File: src/rtl/multdiv_ctrl.sv
`default_nettype none
// ============================================================================
// Module      : multdiv_ctrl
// Description : Sequencing controller for signed 32-bit multiply (radix-2
//               Booth) and divide (restoring, on magnitudes, truncating
//               toward zero). One step per clock runs on a single shared
//               add/subtract datapath. Each operation takes 33 cycles from
//               the accepting edge to the result_ready pulse.
// Ports       :
//   clock        in   rising-edge clock
//   reset_n      in   asynchronous active-low reset
//   start_mult   in   multiply request (wins if start_div is also high)
//   start_div    in   divide request
//   operand_a    in   multiplicand / dividend, captured at the accepting edge
//   operand_b    in   multiplier / divisor, captured at the accepting edge
//   result       out  low half of the product, or the quotient
//   exception    out  product overflow, divide-by-zero or MIN/-1 overflow
//   result_ready out  one-cycle pulse, result and exception valid
//   busy         out  operation in progress, starts are ignored
// Revision    : 1.0 - initial release
// ============================================================================
module multdiv_ctrl #(
    parameter int WIDTH = 32,
    parameter int ITER  = 32
) (
    input  logic             clock,
    input  logic             reset_n,
    input  logic             start_mult,
    input  logic             start_div,
    input  logic [WIDTH-1:0] operand_a,
    input  logic [WIDTH-1:0] operand_b,
    output logic [WIDTH-1:0] result,
    output logic             exception,
    output logic             result_ready,
    output logic             busy
);

    localparam int CNT_W = $clog2(ITER + 1);
    localparam logic [CNT_W-1:0] C_LAST_STEP = CNT_W'(ITER - 1);

    typedef enum logic [1:0] {
        S_IDLE = 2'd0,
        S_RUN  = 2'd1,
        S_FIX  = 2'd2,
        S_DONE = 2'd3
    } state_t;

    state_t           r_state;
    logic [CNT_W-1:0] r_count;
    logic             r_is_div;
    logic             r_neg;       // divide: quotient must be negated
    logic             r_div_zero;  // divide: divisor was zero
    // Multiply: r_hi = accumulator, r_lo = multiplier shifting right,
    //           r_lo_m1 = Booth's extra bit below r_lo[0].
    // Divide:   r_hi = partial remainder, r_lo = dividend shifting out
    //           at the top while quotient bits shift in at the bottom.
    logic [WIDTH-1:0] r_hi;
    logic [WIDTH-1:0] r_lo;
    logic             r_lo_m1;
    logic [WIDTH-1:0] r_opb;       // multiplicand, or divisor magnitude

    // ------------------------------------------------------------------
    // Operand magnitudes for divide (0x80000000 maps to itself, which is
    // the correct unsigned magnitude).
    // ------------------------------------------------------------------
    logic [WIDTH-1:0] w_a_mag;
    logic [WIDTH-1:0] w_b_mag;
    assign w_a_mag = operand_a[WIDTH-1] ? (~operand_a + 1'b1) : operand_a;
    assign w_b_mag = operand_b[WIDTH-1] ? (~operand_b + 1'b1) : operand_b;

    // ------------------------------------------------------------------
    // Shared adder
    // ------------------------------------------------------------------
    logic             w_booth_en;
    logic             w_booth_sub;
    logic [WIDTH:0]   w_part;      // shifted partial remainder, 33 bits
    logic [WIDTH-1:0] w_add_x;
    logic [WIDTH-1:0] w_add_y;
    logic             w_sub;
    logic [WIDTH:0]   w_sum_full;
    logic [WIDTH-1:0] w_sum;
    logic             w_cout;

    assign w_booth_en  = r_lo[0] ^ r_lo_m1;
    assign w_booth_sub = r_lo[0] & ~r_lo_m1;
    assign w_part      = {r_hi, r_lo[WIDTH-1]};

    assign w_add_x    = r_is_div ? w_part[WIDTH-1:0] : r_hi;
    assign w_sub      = r_is_div ? 1'b1 : w_booth_sub;
    assign w_add_y    = r_opb ^ {WIDTH{w_sub}};
    assign w_sum_full = {1'b0, w_add_x} + {1'b0, w_add_y} + {{WIDTH{1'b0}}, w_sub};
    assign w_sum      = w_sum_full[WIDTH-1:0];
    assign w_cout     = w_sum_full[WIDTH];

    // Multiply step: the accumulator can overflow when the multiplicand is
    // the most negative value, so the bit shifted into the top is the true
    // sign of the sum rather than its raw MSB.
    logic             w_add_ovf;
    logic             w_true_sign;
    logic [WIDTH-1:0] w_mul_hi;
    logic             w_mul_sign;
    assign w_add_ovf   = (w_add_x[WIDTH-1] == w_add_y[WIDTH-1]) &&
                         (w_sum[WIDTH-1] != w_add_x[WIDTH-1]);
    assign w_true_sign = w_sum[WIDTH-1] ^ w_add_ovf;
    assign w_mul_hi    = w_booth_en ? w_sum : r_hi;
    assign w_mul_sign  = w_booth_en ? w_true_sign : r_hi[WIDTH-1];

    // Divide step: carry-out means no borrow. A set bit shifted out of the
    // remainder already guarantees the shifted value exceeds the divisor.
    logic             w_ge;
    logic [WIDTH-1:0] w_rem;
    assign w_ge  = w_part[WIDTH] | w_cout;
    assign w_rem = w_ge ? w_sum : w_part[WIDTH-1:0];

    // ------------------------------------------------------------------
    // Final result formation
    // ------------------------------------------------------------------
    logic [WIDTH:0]   w_prod_top;  // product[63:31]
    logic             w_mul_exc;
    logic [WIDTH-1:0] w_q_neg;
    assign w_prod_top = {r_hi, r_lo[WIDTH-1]};
    assign w_mul_exc  = !((&w_prod_top) || (~|w_prod_top));
    assign w_q_neg    = ~r_lo + 1'b1;

    // ------------------------------------------------------------------
    // Control FSM with registered outputs
    // ------------------------------------------------------------------
    always_ff @(posedge clock or negedge reset_n) begin
        if (!reset_n) begin
            r_state      <= S_IDLE;
            r_count      <= '0;
            r_is_div     <= 1'b0;
            r_neg        <= 1'b0;
            r_div_zero   <= 1'b0;
            r_hi         <= '0;
            r_lo         <= '0;
            r_lo_m1      <= 1'b0;
            r_opb        <= '0;
            result       <= '0;
            exception    <= 1'b0;
            result_ready <= 1'b0;
            busy         <= 1'b0;
        end else begin
            case (r_state)
                S_IDLE, S_DONE: begin
                    result_ready <= 1'b0;
                    if (start_mult || start_div) begin
                        r_count <= '0;
                        r_hi    <= '0;
                        r_lo_m1 <= 1'b0;
                        busy    <= 1'b1;
                        r_state <= S_RUN;
                        if (start_mult) begin
                            r_is_div   <= 1'b0;
                            r_lo       <= operand_b;
                            r_opb      <= operand_a;
                            r_neg      <= 1'b0;
                            r_div_zero <= 1'b0;
                        end else begin
                            r_is_div   <= 1'b1;
                            r_lo       <= w_a_mag;
                            r_opb      <= w_b_mag;
                            r_neg      <= operand_a[WIDTH-1] ^ operand_b[WIDTH-1];
                            r_div_zero <= (operand_b == '0);
                        end
                    end else begin
                        r_state <= S_IDLE;
                    end
                end

                S_RUN: begin
                    if (r_is_div) begin
                        r_hi <= w_rem;
                        r_lo <= {r_lo[WIDTH-2:0], w_ge};
                    end else begin
                        r_hi    <= {w_mul_sign, w_mul_hi[WIDTH-1:1]};
                        r_lo    <= {w_mul_hi[0], r_lo[WIDTH-1:1]};
                        r_lo_m1 <= r_lo[0];
                    end
                    r_count <= r_count + 1'b1;
                    if (r_count == C_LAST_STEP) begin
                        r_state <= S_FIX;
                    end
                end

                S_FIX: begin
                    if (!r_is_div) begin
                        result    <= r_lo;
                        exception <= w_mul_exc;
                    end else if (r_div_zero) begin
                        result    <= '0;
                        exception <= 1'b1;
                    end else if (r_neg) begin
                        result    <= w_q_neg;
                        exception <= 1'b0;
                    end else begin
                        // A positive quotient with the top bit set can only
                        // come from MIN / -1.
                        result    <= r_lo;
                        exception <= r_lo[WIDTH-1];
                    end
                    result_ready <= 1'b1;
                    busy         <= 1'b0;
                    r_state      <= S_DONE;
                end

                default: begin
                    r_state <= S_IDLE;
                end
            endcase
        end
    end

endmodule
`default_nettype wire

File: config.mk
export PLATFORM = asap7
export DESIGN_NAME = multdiv_ctrl
export DESIGN_NICKNAME = d
export VERILOG_FILES = /design/src/rtl/multdiv_ctrl.sv
export SDC_FILE = /design/constraint.sdc
export NUM_CORES = 1
export LEC_CHECK = 0
export ABC_AREA = 1
export ABC_CLOCK_PERIOD_IN_PS = 420
export BUFFER_PORTS_ARGS = -buffer_cell BUFx2_ASAP7_75t_R
export CAP_MARGIN = 20
export CORE_ASPECT_RATIO = 1.75
export CORE_UTILIZATION = 35
export CORNER = BC
export DETAILED_ROUTE_END_ITERATION = 12
export GPL_TIMING_DRIVEN = 0
export PLACE_DENSITY = 0.55
export SETUP_SLACK_MARGIN = 2.0
export SLEW_MARGIN = 15
export SYNTH_ARGS = -nofsm -noshare
export SYNTH_HDL_FRONTEND = slang
export SYNTH_SLANG_ARGS = --single-unit
export TNS_END_PERCENT = 10
File: constraint.sdc
# times in ps, capacitances in fF
create_clock -name clock -period 420 [get_ports clock]
set_input_delay 42 -clock clock [delete_from_list [all_inputs] [get_ports clock]]
set_output_delay 42 -clock clock [all_outputs]
set_load 1 [all_outputs]
======== Yosys cells after proc, flatten, opt, wreduce, memory -nomap -nowiden ========
Index checks and enable logic that the tools add are counted.
storage, ports and cells
  register bits after elaboration ......... 143
  bits in latches ......................... 0
  memory bits (writable) .................. 0
  memory bits (read-only) ................. 0
  output and inout port bits .............. 35
  logic and storage cells ................. 92
  memories kept ........................... 0
cells by class
  add/subtract/negate cells ............... 6
  multiply operators ...................... 0
  div/mod/pow operators ................... 0
  magnitude comparators ................... 0
  eq/ne operators ......................... 10
  shift-type cells ........................ 0
  muxes and demuxes ....................... 35
  bitwise gates (word level) .............. 10
  reduce and logical (&&, ||, !) cells .... 17
operator list
  cell                   count
  $mux 32                14
  $pmux 32 s2            2
  $add 32x1->32 const B  3
  $not 32->32            3
  $add 32x32->33         1
  $add 33x1->33          1
  $reduce_and 33->1      1
  $reduce_or 33->1       1
  $logic_not 32->1       1
  $xor 32x32->32         1
  $mux 1                 12
  $pmux 6 s2             1
  $add 6x1->6 const B    1
  $eq 6x5->1 const B     1
  $mux 6                 1
  $ne 2x2->1 const B     3
  $pmux 1 s2             3
  $pmux 2 s3             1
  $reduce_and 2->1       3
  $reduce_and 3->1       2
  $eq 2x2->1 const B     2
  $reduce_bool 2->1      2
  $ne 3x3->1 const B     1
  $xor 1x1->1            3
  other kinds (12)       14

======== Logic depth before layout (Yosys ltp) ========
Gate-level depths: netlist of the first run.
  depth after elaboration ................. 12
  depth in mapped cells ................... 21

======== Worst setup path after synthesis of the first run ========
OpenSTA, ideal clock, no wires.
  kind .................................... register -> register
  start ................................... register r_lo_m1
  end ..................................... register r_hi[30]
  library setup time ...................... 15.4 ps
  arrival time ............................ 381.4 ps
  slack ................................... 23.2 ps
  cell stages (with the launch flop) ...... 18
  buffers on the path ..................... 1
  period minus slack after synthesis ...... 396.8 ps
  path through ............................ DFFASRHQNx1 > INVx1 > OAI21x1 > BUFx6f > XNOR2x2 > XOR2x2 > NAND2x1 > NOR2x1 > NAND2x1 > AOI21x1 > OAI21x1 > AO21x1 > AND4x1 > FAx1 > OA21x2 > OA21x2 > AOI21x1 > OAI21x1
on the way
  word-level cells in the longest chain between the ends .. 10
  elaborated cells on any way between the ends .. 12
  classes of those cells .................. add/sub: 2; mux: 5; bitwise: 5
ends and longest elaborated chain
  item                    RTL line  RTL
  start, declared         59        logic r_lo_m1;
  start signal, assigned  178       r_lo_m1 <= r_lo[0];
  $not 1->1               85        assign w_booth_sub = r_lo[0] & ~r_lo_m1;
  $and 1x1->1             85
  $mux 1                  89        assign w_sub = r_is_div ? 1'b1 : w_booth_sub;
  $xor 32x32->32          90        assign w_add_y = r_opb ^ {WIDTH{w_sub}};
  $add 32x32->33          91        assign w_sum_full = {1'b0, w_add_x} + {1'b0, w_add_y} + {{WIDTH{1'b0}}, w_sub};
  $add 33x1->33           91
  $or 1x1->1              112       assign w_ge = w_part[WIDTH] | w_cout;
  $mux 32                 113       assign w_rem = w_ge ? w_sum : w_part[WIDTH-1:0];
  $mux 32 *               172       if (r_is_div) begin
  $pmux 32 s2 *           144       case (r_state)
  end signal, assigned    173       r_hi <= w_rem;
  end signal, assigned    176       r_hi <= {w_mul_sign, w_mul_hi[WIDTH-1:1]};
  end, declared           57        logic [WIDTH-1:0] r_hi;
Every way passes the cells marked *; elsewhere a longest branch is shown, timed or not.
A chain may end at the register's enable or synchronous reset.

======== Worst setup path in the final report of the first run ========
  start ................................... register r_is_div
  end ..................................... register r_hi[21]
on the way
  word-level cells in the longest chain between the ends .. 8
  elaborated cells on any way between the ends .. 10
  classes of those cells .................. add/sub: 2; mux: 6; bitwise: 2
ends and longest elaborated chain
  item                    RTL line  RTL
  start, declared         50        logic r_is_div;
  start signal, assigned  132       r_is_div <= 1'b0;
  start signal, assigned  154       r_is_div <= 1'b0;
  start signal, assigned  160       r_is_div <= 1'b1;
  $mux 1                  89
  $xor 32x32->32          90
  $add 32x32->33          91
  $add 33x1->33           91
  $or 1x1->1              112
  $mux 32                 113
  $mux 32 *               172
  $pmux 32 s2 *           144
Marked as above.

==> impl_metrics.tcl, run 1 <==
set metrics [dict create \
    async_reset_ff_frac 1.000 \
    cp.required_ps 473 \
    cts_tree "done" \
    setup_viol 0 \
    max_freq_mhz 2407 \
    crit_arrival_ps 468 \
    via_per_inst 7.413 \
    n_antenna_cell 0 \
    first_pass_iters 5 \
    io_pins 103 \
    die-area_um2 819.6 \
    path_max_fanout 8 \
    grt_max_degree 59 \
    clk_pin_slew_ps 10 \
    max-slew-margin-rel 0.5308 \
    drc_errors 0 \
    clk_path_buf_depth 2 \
    avgSynthCellArea_um2 0.1142 \
    worstMarginPinSlew_ps 150.1 \
    crit_type "reg2reg" \
    skew_ps 11.55 \
    r2r_cells 20 \
    drtAntennaViolNets 0 \
    use_m2 0.1935 \
    status "finished clean" \
    final_net_count 2559 \
    netlist_instances 2161 \
    fin_area_um2 283.5 \
    holdCritPathClass "in2reg" \
    htreeDepth 4 \
    grt_pass1_wl_mm 11.74 \
    ys_warn_count 1 \
    syn_to_final_growth_pct 14.84 \
    fin_tns_setup_ps 0 \
    min_from "operand_b[15]" \
    holdWs_ps 4.397 \
    row_count 129 \
    ys_seq_area_frac 0.2196 \
    m4_usage 0.01607 \
    period_needed_ps 415.4 \
    dr.first_iter.drc_count 354 \
    layout-drive-gt1-share 0.2444 \
    routabilityCongestion 0.6602 \
    numCtsBuffers 17 \
    gr-total-overflow 0 \
    synth_flop_cell "DFFASRHQNx1" \
    synth-seq-cells 143 \
    grt_setup_unrepaired "yes" \
    cts_sinks 143 \
    maxCapViolations 0 \
    dr_total_vias 20445 \
    r2r_end "r_hi[21]$_DFFE_PN0P_" \
    grt_busiest_layer "M3" \
    rrSetupSlack_ps 5 \
    utilization 0.4062 \
    initial_core_util 0.3537 \
    grt_use_m3 0.3134 \
    slew_violations 0 \
    wl_per_cell_um 3.053 \
    cp-start-kind "register" \
    die_h_um 37.13 \
    period_share 0.9890 \
    synth.distinct_cells 39 \
    netlist_area_um2 246.8 \
    clockRootBuffer "BUFx8" \
    die_w_um 22.07 \
    grt_pass1_vias 19057 \
    coreArea_um2 697.8 \
    r2r-start "r_is_div$_DFFE_PN0P_" \
    crit_path_end_kind "register" \
    clk_latency_ps 67 \
    grt_use_total 0.1213 \
    io_buffers 101 \
    routed_wl_mm 8.419 \
    hold_depth 3 \
    worstHoldEndpoint "r_opb[15]$_DFFE_PN0P_" \
    placed_area_um2 268.6 \
    hpwl_mm 7.078 \
    hold_violations 0 \
]
[kinds of logic (layout without fill, tap and decap cells)]
| family | after synthesis | in the layout | synth area share |
|---|---|---|---|
| compound gates | 763 | 763 | 0.3320 |
| simple gates | 695 | 696 | 0.2610 |
| buf+inv | 409 | 605 | 0.08920 |
| xor+xnor | 146 | 146 | 0.09528 |
| flops | 143 | 143 | 0.2196 |
| fa+ha+maj | 4 | 4 | 0.002717 |
| other cells | 1 | 143 | 0.0001772 |
[area by class of cell]
class | count | area (µm²)
clock inverter | 6 | 0.5249
tie | 143 | 6.255
inverter | 292 | 12.90
tap | 258 | 7.523
sequential | 143 | 54.21
clock buffer | 24 | 6.721
fill | 3717 | 414.3
timing repair buffer | 166 | 13.54
buffer | 117 | 10.56
multi-input combinational | 1609 | 171.2
[layer usage]
metal  wire length (µm)  up-vias  part of all wire
M7                    0        -                 0
M6                    0        0                 0
M5                  517        2             0.061
M4                  405      216             0.048
M3                 5172      992              0.61
M2                 2323    11641              0.28
M1                    -     7594                 -
[placed cells by master (no fill, tap or decap), types with 12 or more instances in the layout]
| cell | instances |
|---|---|
| OR4x1 | 23 |
| BUFx3 | 48 |
| XOR2x2 | 113 |
| AND3x1 | 37 |
| AOI22x1 | 21 |
| BUFx16f | 18 |
| OA21x2 | 67 |
| AOI21x1 | 202 |
| OAI21x1 | 181 |
| AND2x2 | 55 |
| AND4x1 | 13 |
| NAND3x1 | 23 |
| AO21x1 | 256 |
| INVx1 | 285 |
| TIEHIx1 | 143 |
| BUFx2 | 209 |
| NAND2x1 | 282 |
| NOR2x1 | 214 |
| BUFx6f | 16 |
| DFFASRHQNx1 | 143 |
| OAI22x1 | 12 |
| XNOR2x2 | 26 |
[synthesized netlist by cell type (4+ instances only)]
master       count  area [µm²]
AND2x2          55       4.811
AND3x1          37       3.237
AND4x1          13       1.327
AND5x1           6      0.6998
AO21x1         256       22.39
AO22x1          11       1.443
AO32x1           8      0.9331
AOI21x1        202       23.56
AOI22x1         21       3.062
BUFx2          101       7.363
BUFx3            7      0.6124
BUFx6f           6      0.8748
DFFASRHQNx1    143       54.21
INVx1          290       12.68
NAND2x1        286       25.02
NAND2x2          4      0.5832
NAND3x1         23       3.689
NOR2x1         219       19.16
NOR3x1          10       1.604
OA21x2          67       6.838
OAI21x1        181       21.11
OAI22x1         12       1.750
OR2x2           10      0.8748
OR4x1           23       2.347
OR5x1            6      0.6998
XNOR2x2         26       4.170
XOR2x1           7       1.225
XOR2x2         113       18.12
[through the flow]
stage	setup WS (ps)	std cells
floorplan	23.19	2303
global placement	-49.90	2662
detailed placement	-50.82	2664
CTS	2.132	2735
global route	-0.8930	2758
finish	4.600	2758
[repair_timing]
item / in CTS / in global routing
cloned: 0 / 4
endpoints found under the setup margin: 33 / 32
setup buffers: 29 / 19
pin swaps: 23 / 27
hold buffers: 12 / 0
hold endpoints to repair: 38 / 0
gates resized for setup: 31 / 26
[worst max path at each step]
stage / startpoint / endpoint / cells past startpoint / slack (ps)
detailed placement: r_lo_m1$_DFFE_PN0P_ / r_hi[30]$_DFFE_PN0P_ / 17 / -51
global placement: r_lo_m1$_DFFE_PN0P_ / r_hi[30]$_DFFE_PN0P_ / 17 / -50
CTS: r_lo[0]$_DFFE_PN0P_ / r_hi[30]$_DFFE_PN0P_ / 20 / 2
finish: r_is_div$_DFFE_PN0P_ / r_hi[21]$_DFFE_PN0P_ / 20 / 5
floorplan: r_lo_m1$_DFFE_PN0P_ / r_hi[30]$_DFFE_PN0P_ / 17 / 23
global route: r_is_div$_DFFE_PN0P_ / r_hi[21]$_DFFE_PN0P_ / 22 / -0.9
[state kept, by name, indices dropped and copies added (netlist names)]
name / cells
r_is_div: 1
r_neg: 1
r_lo_m1: 1
exception: 1
result: 32
r_count: 6
result_ready: 1
r_div_zero: 1
r_state: 2
r_hi: 32
busy: 1
r_lo: 32
r_opb: 32
[worst max-delay path: stages (launching register included)]
cell and delay, ps:
DFFASRHQNx1 42, BUFx6f 19, INVx4 13, AOI21x1 24, BUFx6f 20, BUFx3 19, NAND2x1 13, NAND2x1 10
XOR2x2 30, NOR2x1 18, NAND2x1 24, NOR2x1 18, NAND2x1 14, NOR2x1 12, OAI21x1 21, NAND2x2 22
BUFx6f 23, OAI21x1 14, NOR2x1 10, OAI21x1 11, NAND2x1 7
Power of run 1 is not shown: default switching activity piles up to over one toggle a cycle in this logic, so the estimate is an artifact.
==> inputs of run 2 (changes only) <==
--- a/config.mk
+++ b/config.mk
@@ -14,7 +14,6 @@
 export CORNER = BC
 export DETAILED_ROUTE_END_ITERATION = 12
 export GPL_TIMING_DRIVEN = 0
-export PLACE_DENSITY = 0.55
 export SETUP_SLACK_MARGIN = 2.0
 export SLEW_MARGIN = 15
 export SYNTH_ARGS = -nofsm -noshare
==> run 2 against run 1 <==
- count of clock-buffer cells in the layout shrank 4
- critical path depth grew 1
- non-clock buffer count shrank 21
- sequential cell count is the same
- wire length shrank 3.1%
- worst hold slack lost 0.59 ps
- setup slack gained 0.91 ps
- first-iteration DRC count shrank 16%
- design area shrank 0.59%
- critical path type unchanged
- largest cell class unchanged
==> impl_metrics.tcl, run 2 (synthesis results as in run 1) <==
set metrics [dict create \
    clk_latency_ps 66 \
    die_w_um 22.07 \
    htreeDepth 4 \
    clk_pin_slew_ps 12 \
    syn_to_final_growth_pct 14.17 \
    io_buffers 101 \
    skew_ps 10.41 \
    io_pins 103 \
    crit_arrival_ps 462 \
    crit_path_end_kind "register" \
    maxCapViolations 0 \
    grt_pass1_vias 18739 \
    first_pass_iters 4 \
    fin_cells 2739 \
    holdCritPathClass "in2reg" \
    drc_errors 0 \
    grt_pass1_wl_mm 11.51 \
    numCtsBuffers 17 \
    grt_max_degree 64 \
    final_common_cell "INVx1" \
    drtAntennaViolNets 0 \
    setup_viol 0 \
    via_per_inst 7.514 \
    fin_area_um2 281.8 \
    routed_wl_mm 8.155 \
    clockRootBuffer "BUFx8" \
    period_needed_ps 414.5 \
    max_freq_mhz 2413 \
    cp.required_ps 468 \
    period_share 0.9869 \
    layout-drive-gt1-share 0.2366 \
    rrSetupSlack_ps 6 \
    routabilityCongestion 0.6669 \
    n_antenna_cell 0 \
    die-area_um2 819.6 \
    clk_path_buf_depth 2 \
    path_max_fanout 10 \
    slew_violations 0 \
    placed_cells 2664 \
    cp-start-kind "register" \
    hold_violations 0 \
    wl_per_cell_um 2.977 \
    row_count 129 \
    cts_tree "done" \
    initial_core_util 0.3537 \
    worstMarginPinSlew_ps 96.82 \
    nFillCells 3523 \
    hpwl_mm 6.802 \
    placed_area_um2 268.6 \
    dr.first_iter.drc_count 298 \
    mostFrequentLayoutCells "288 x INVx1, 283 x NAND2x1, 254 x AO21x1" \
    coreArea_um2 697.8 \
    grt_setup_unrepaired "yes" \
    die_h_um 37.13 \
    cts_sinks 143 \
    grt_use_total 0.1182 \
    gr-total-overflow 0 \
    dr_total_vias 20580 \
    max-slew-margin-rel 0.6975 \
    status "finished clean" \
    final_net_count 2538 \
    crit_type "reg2reg" \
]
[run 2: cell types whose count changed in the layout (fill, tap and decap cells not counted), sizes merged]
cell / before / now
CKINVDC: 0 / 5
INV: 298 / 299
BUF: 307 / 282
[run 2: what timing repair did]
| item | 4_1_cts | 5_1_grt |
|---|---|---|
| gates cloned | 0 | 4 |
| resized for setup | 14 | 21 |
| pin swaps | 8 | 20 |
| setup endpoints to repair | 33 | 32 |
| endpoints found under the hold margin | 35 | 0 |
| setup buffers | 13 | 19 |
| hold buffers | 7 | 0 |
[run 2: layout make-up]
class,instances,area [µm²],area share
buffer,117,9.827,0.03487
clock buffer,20,5.949,0.02111
clock inverter,12,2.391,0.008485
inverter,292,12.85,0.04558
multi-input combinational,1609,171.0,0.6069
sequential,143,54.21,0.1924
tap,258,7.523,0.02670
tie,143,6.255,0.02220
timing repair buffer,145,11.78,0.04180
[run 2: metal layers]
metal  track usage  up-vias  wire length (µm)  share of wire
M2          0.1956    11687              2289           0.28
M1               -     7552                 -              -
M7               0        -                 0              0
M3          0.2932     1172              4829           0.59
M4         0.01674      167               454          0.056
M5         0.05822        2               579          0.071
M6               0        0                 3        0.00037
[run 2: final timing paths]
kind	cells past startpoint	end	from
worst max-delay path	21	r_hi[30]$_DFFE_PN0P_	r_is_div$_DFFE_PN0P_
max in group asynchronous	5	r_opb[12]$_DFFE_PN0P_	reset_n
worst max register to register	21	r_hi[30]$_DFFE_PN0P_	r_is_div$_DFFE_PN0P_
worst min-delay path	3	r_opb[24]$_DFFE_PN0P_	operand_a[24]
worst min register to register	1	result[8]$_DFFE_PN0P_	result[8]$_DFFE_PN0P_
min in group asynchronous	3	r_lo[17]$_DFFE_PN0P_	reset_n
[run 2: per-stage QoR]
step	worst slack, ps	utilization	hold slack [ps]	TNS, ps
3_5_place_dp	-45.15	0.3849	39.42	-900.9
6_report	5.511	0.4039	3.804	0
5_1_grt	-1.315	0.4039	1.085	-1.945
4_1_cts	0.8648	0.3998	0.01604	0
3_3_place_gp	-44.83	0.3840	39.29	-780.4
2_1_floorplan	23.19	-	25.10	0
[run 2: worst max-delay path, cell delays in order, from the launching register on]
cell and delay, ps:
DFFASRHQNx1 42, BUFx6f 17, BUFx4f 21, BUFx6f 21, NOR2x1 11, AO21x1 23, BUFx2 23, INVx1 14
NOR2x1 12, NOR2x1 9, AOI21x1 12, NAND2x1 18, AOI21x1 12, OAI21x1 14, AO21x1 15, AND4x1 26
FAx1 36, BUFx3 18, OA21x2 15, OA21x2 16, AOI21x1 8, OAI21x1 10
Power of run 2 is left out for the same reason.
==> inputs of run 3 (changes only) <==
--- a/config.mk
+++ b/config.mk
@@ -12,6 +12,7 @@
 export CORE_ASPECT_RATIO = 1.75
 export CORE_UTILIZATION = 35
 export CORNER = BC
+export CTS_BUF_LIST = BUFx2_ASAP7_75t_R BUFx4_ASAP7_75t_R BUFx8_ASAP7_75t_R
 export DETAILED_ROUTE_END_ITERATION = 12
 export GPL_TIMING_DRIVEN = 0
 export SETUP_SLACK_MARGIN = 2.0
==> run 3 against run 2 <==
- first-iteration DRC count up 15%
- count of clock-buffer cells in the layout down 2
- maximum frequency up 0.96%
- register-to-register slack better by 4 ps
- design area down 0.95%
- critical path type unchanged
==> impl_metrics.tcl, run 3 (synthesis results as in run 1) <==
set metrics [dict create \
    max-slew-margin-rel 0.6134 \
    grt_setup_unrepaired "yes" \
    cp-startpoint "r_is_div$_DFFE_PN0P_" \
    initial_core_util 0.3537 \
    crit_path_end "r_hi[30]$_DFFE_PN0P_" \
    setup_viol 0 \
    clk_latency_ps 54 \
    final_common_cell "INVx1" \
    crit_type "reg2reg" \
    gr-total-overflow 0 \
    grt_busiest_layer "M3" \
    period_needed_ps 410.5 \
    grt_max_degree 64 \
    holdCritPathClass "in2reg" \
    wl_per_cell_um 2.961 \
    grt_use_total 0.1179 \
    die_w_um 22.07 \
    slew_violations 0 \
    io_buffers 101 \
    drtAntennaViolNets 0 \
    routabilityCongestion 0.6669 \
    first_pass_iters 4 \
    clk_pin_slew_ps 14 \
    htreeDepth 4 \
    grt_pass1_vias 18728 \
    routed_wl_mm 8.102 \
    cp-start-kind "register" \
    n_antenna_cell 0 \
    cp.required_ps 458 \
    clockRootBuffer "BUFx8" \
    hpwl_mm 6.802 \
    cts_tree "done" \
    io_pins 103 \
    layout-drive-gt1-share 0.2361 \
    placed_cells 2664 \
    worstMarginPinSlew_ps 123.7 \
    cts_sinks 143 \
    mostFrequentLayoutCells "288 x INVx1, 283 x NAND2x1, 254 x AO21x1" \
    maxCapViolations 0 \
    r2r-start "r_is_div$_DFFE_PN0P_" \
    via_per_inst 7.452 \
    use_m2 0.1944 \
    r2r_cells 21 \
    rrSetupSlack_ps 9 \
    utilization 0.4000 \
    row_count 129 \
    clk_path_buf_depth 2 \
    hold_violations 0 \
    m4_usage 0.01693 \
    crit_arrival_ps 449 \
    coreArea_um2 697.8 \
    status "finished clean" \
    path_max_fanout 10 \
    dr_total_vias 20388 \
    fin_cells 2736 \
    skew_ps 6.722 \
    crit_path_end_kind "register" \
    fin_tns_setup_ps 0 \
    die_h_um 37.13 \
    dr.first_iter.drc_count 342 \
    period_share 0.9774 \
    holdWs_ps 6.544 \
    grt_pass1_wl_mm 11.49 \
    max_freq_mhz 2436 \
    syn_to_final_growth_pct 13.08 \
    die-area_um2 819.6 \
    numCtsBuffers 17 \
    r2r_end "r_hi[30]$_DFFE_PN0P_" \
    grt_use_m3 0.2934 \
    final_net_count 2535 \
    drc_errors 0 \
]
run 3: cell types whose count changed in the layout (fill, tap and decap cells not counted), moves of 3 or more:
cell / previous run / this run
BUFx16f: 18 / 2
BUFx2: 203 / 197
BUFx3: 33 / 36
BUFx4f: 9 / 5
BUFx6f: 12 / 17
BUFx8: 2 / 18
run 3: through the flow:
| step | instance area [µm²] | worst slack, ps |
|---|---|---|
| after floorplan | 253.0 | 23.19 |
| after global placement | 267.9 | -44.83 |
| after detailed placement | 268.6 | -45.15 |
| after CTS | 275.9 | 0.3856 |
| after global routing | 279.1 | -1.293 |
| final | 279.1 | 9.471 |
run 3: how the worst min path moves through the flow:
stage | startpoint | to | slack, ps | depth (start not counted)
final | operand_b[1] | r_opb[1]$_DFFE_PN0P_ | 7 | 3
after global routing | operand_b[1] | r_opb[1]$_DFFE_PN0P_ | 4 | 3
after CTS | operand_b[15] | r_opb[15]$_DFFE_PN0P_ | 2 | 3
after detailed placement | result[8]$_DFFE_PN0P_ | result[8]$_DFFE_PN0P_ | 39 | 1
after global placement | result[8]$_DFFE_PN0P_ | result[8]$_DFFE_PN0P_ | 39 | 1
after floorplan | reset_n | busy$_DFFE_PN0P_ | 25 | 0
run 3: routing by layer:
layer,wire length (µm),part of all wire
M7,0,0
M3,4804,0.59
M2,2266,0.28
M5,585,0.072
M4,446,0.055
M6,0,0
run 3: layout make-up:
| class | count | area [µm²] |
|---|---|---|
| tie | 143 | 6.255 |
| tap | 258 | 7.523 |
| multi-input combinational | 1608 | 170.9 |
| clock buffer | 18 | 3.149 |
| buffer | 117 | 9.944 |
| inverter | 292 | 12.85 |
| fill | 3561 | 418.7 |
| sequential | 143 | 54.21 |
| timing repair buffer | 143 | 11.75 |
| clock inverter | 14 | 2.508 |
run 3: timing repair:
action / in CTS / in global routing
hold buffers: 1 / 0
gates cloned: 0 / 2
gates resized for setup: 14 / 24
setup endpoints to repair: 33 / 32
setup buffers: 13 / 24
pin swaps: 8 / 21
hold endpoints to repair: 15 / 0
run 3: critical path, stage by stage (launching register included):
cell and delay, ps:
DFFASRHQNx1 43, BUFx6f 18, BUFx6f 18, BUFx6f 19, NOR2x1 11, AO21x1 22, BUFx2 22, INVx1 14
NOR2x1 13, NOR2x1 10, AOI21x1 12, NAND2x1 18, AOI21x1 12, OAI21x1 14, AO21x1 15, AND4x1 26
FAx1 37, BUFx3 18, OA21x2 15, OA21x2 16, AOI21x1 8, OAI21x1 10
Power of run 3 is left out for the same reason.
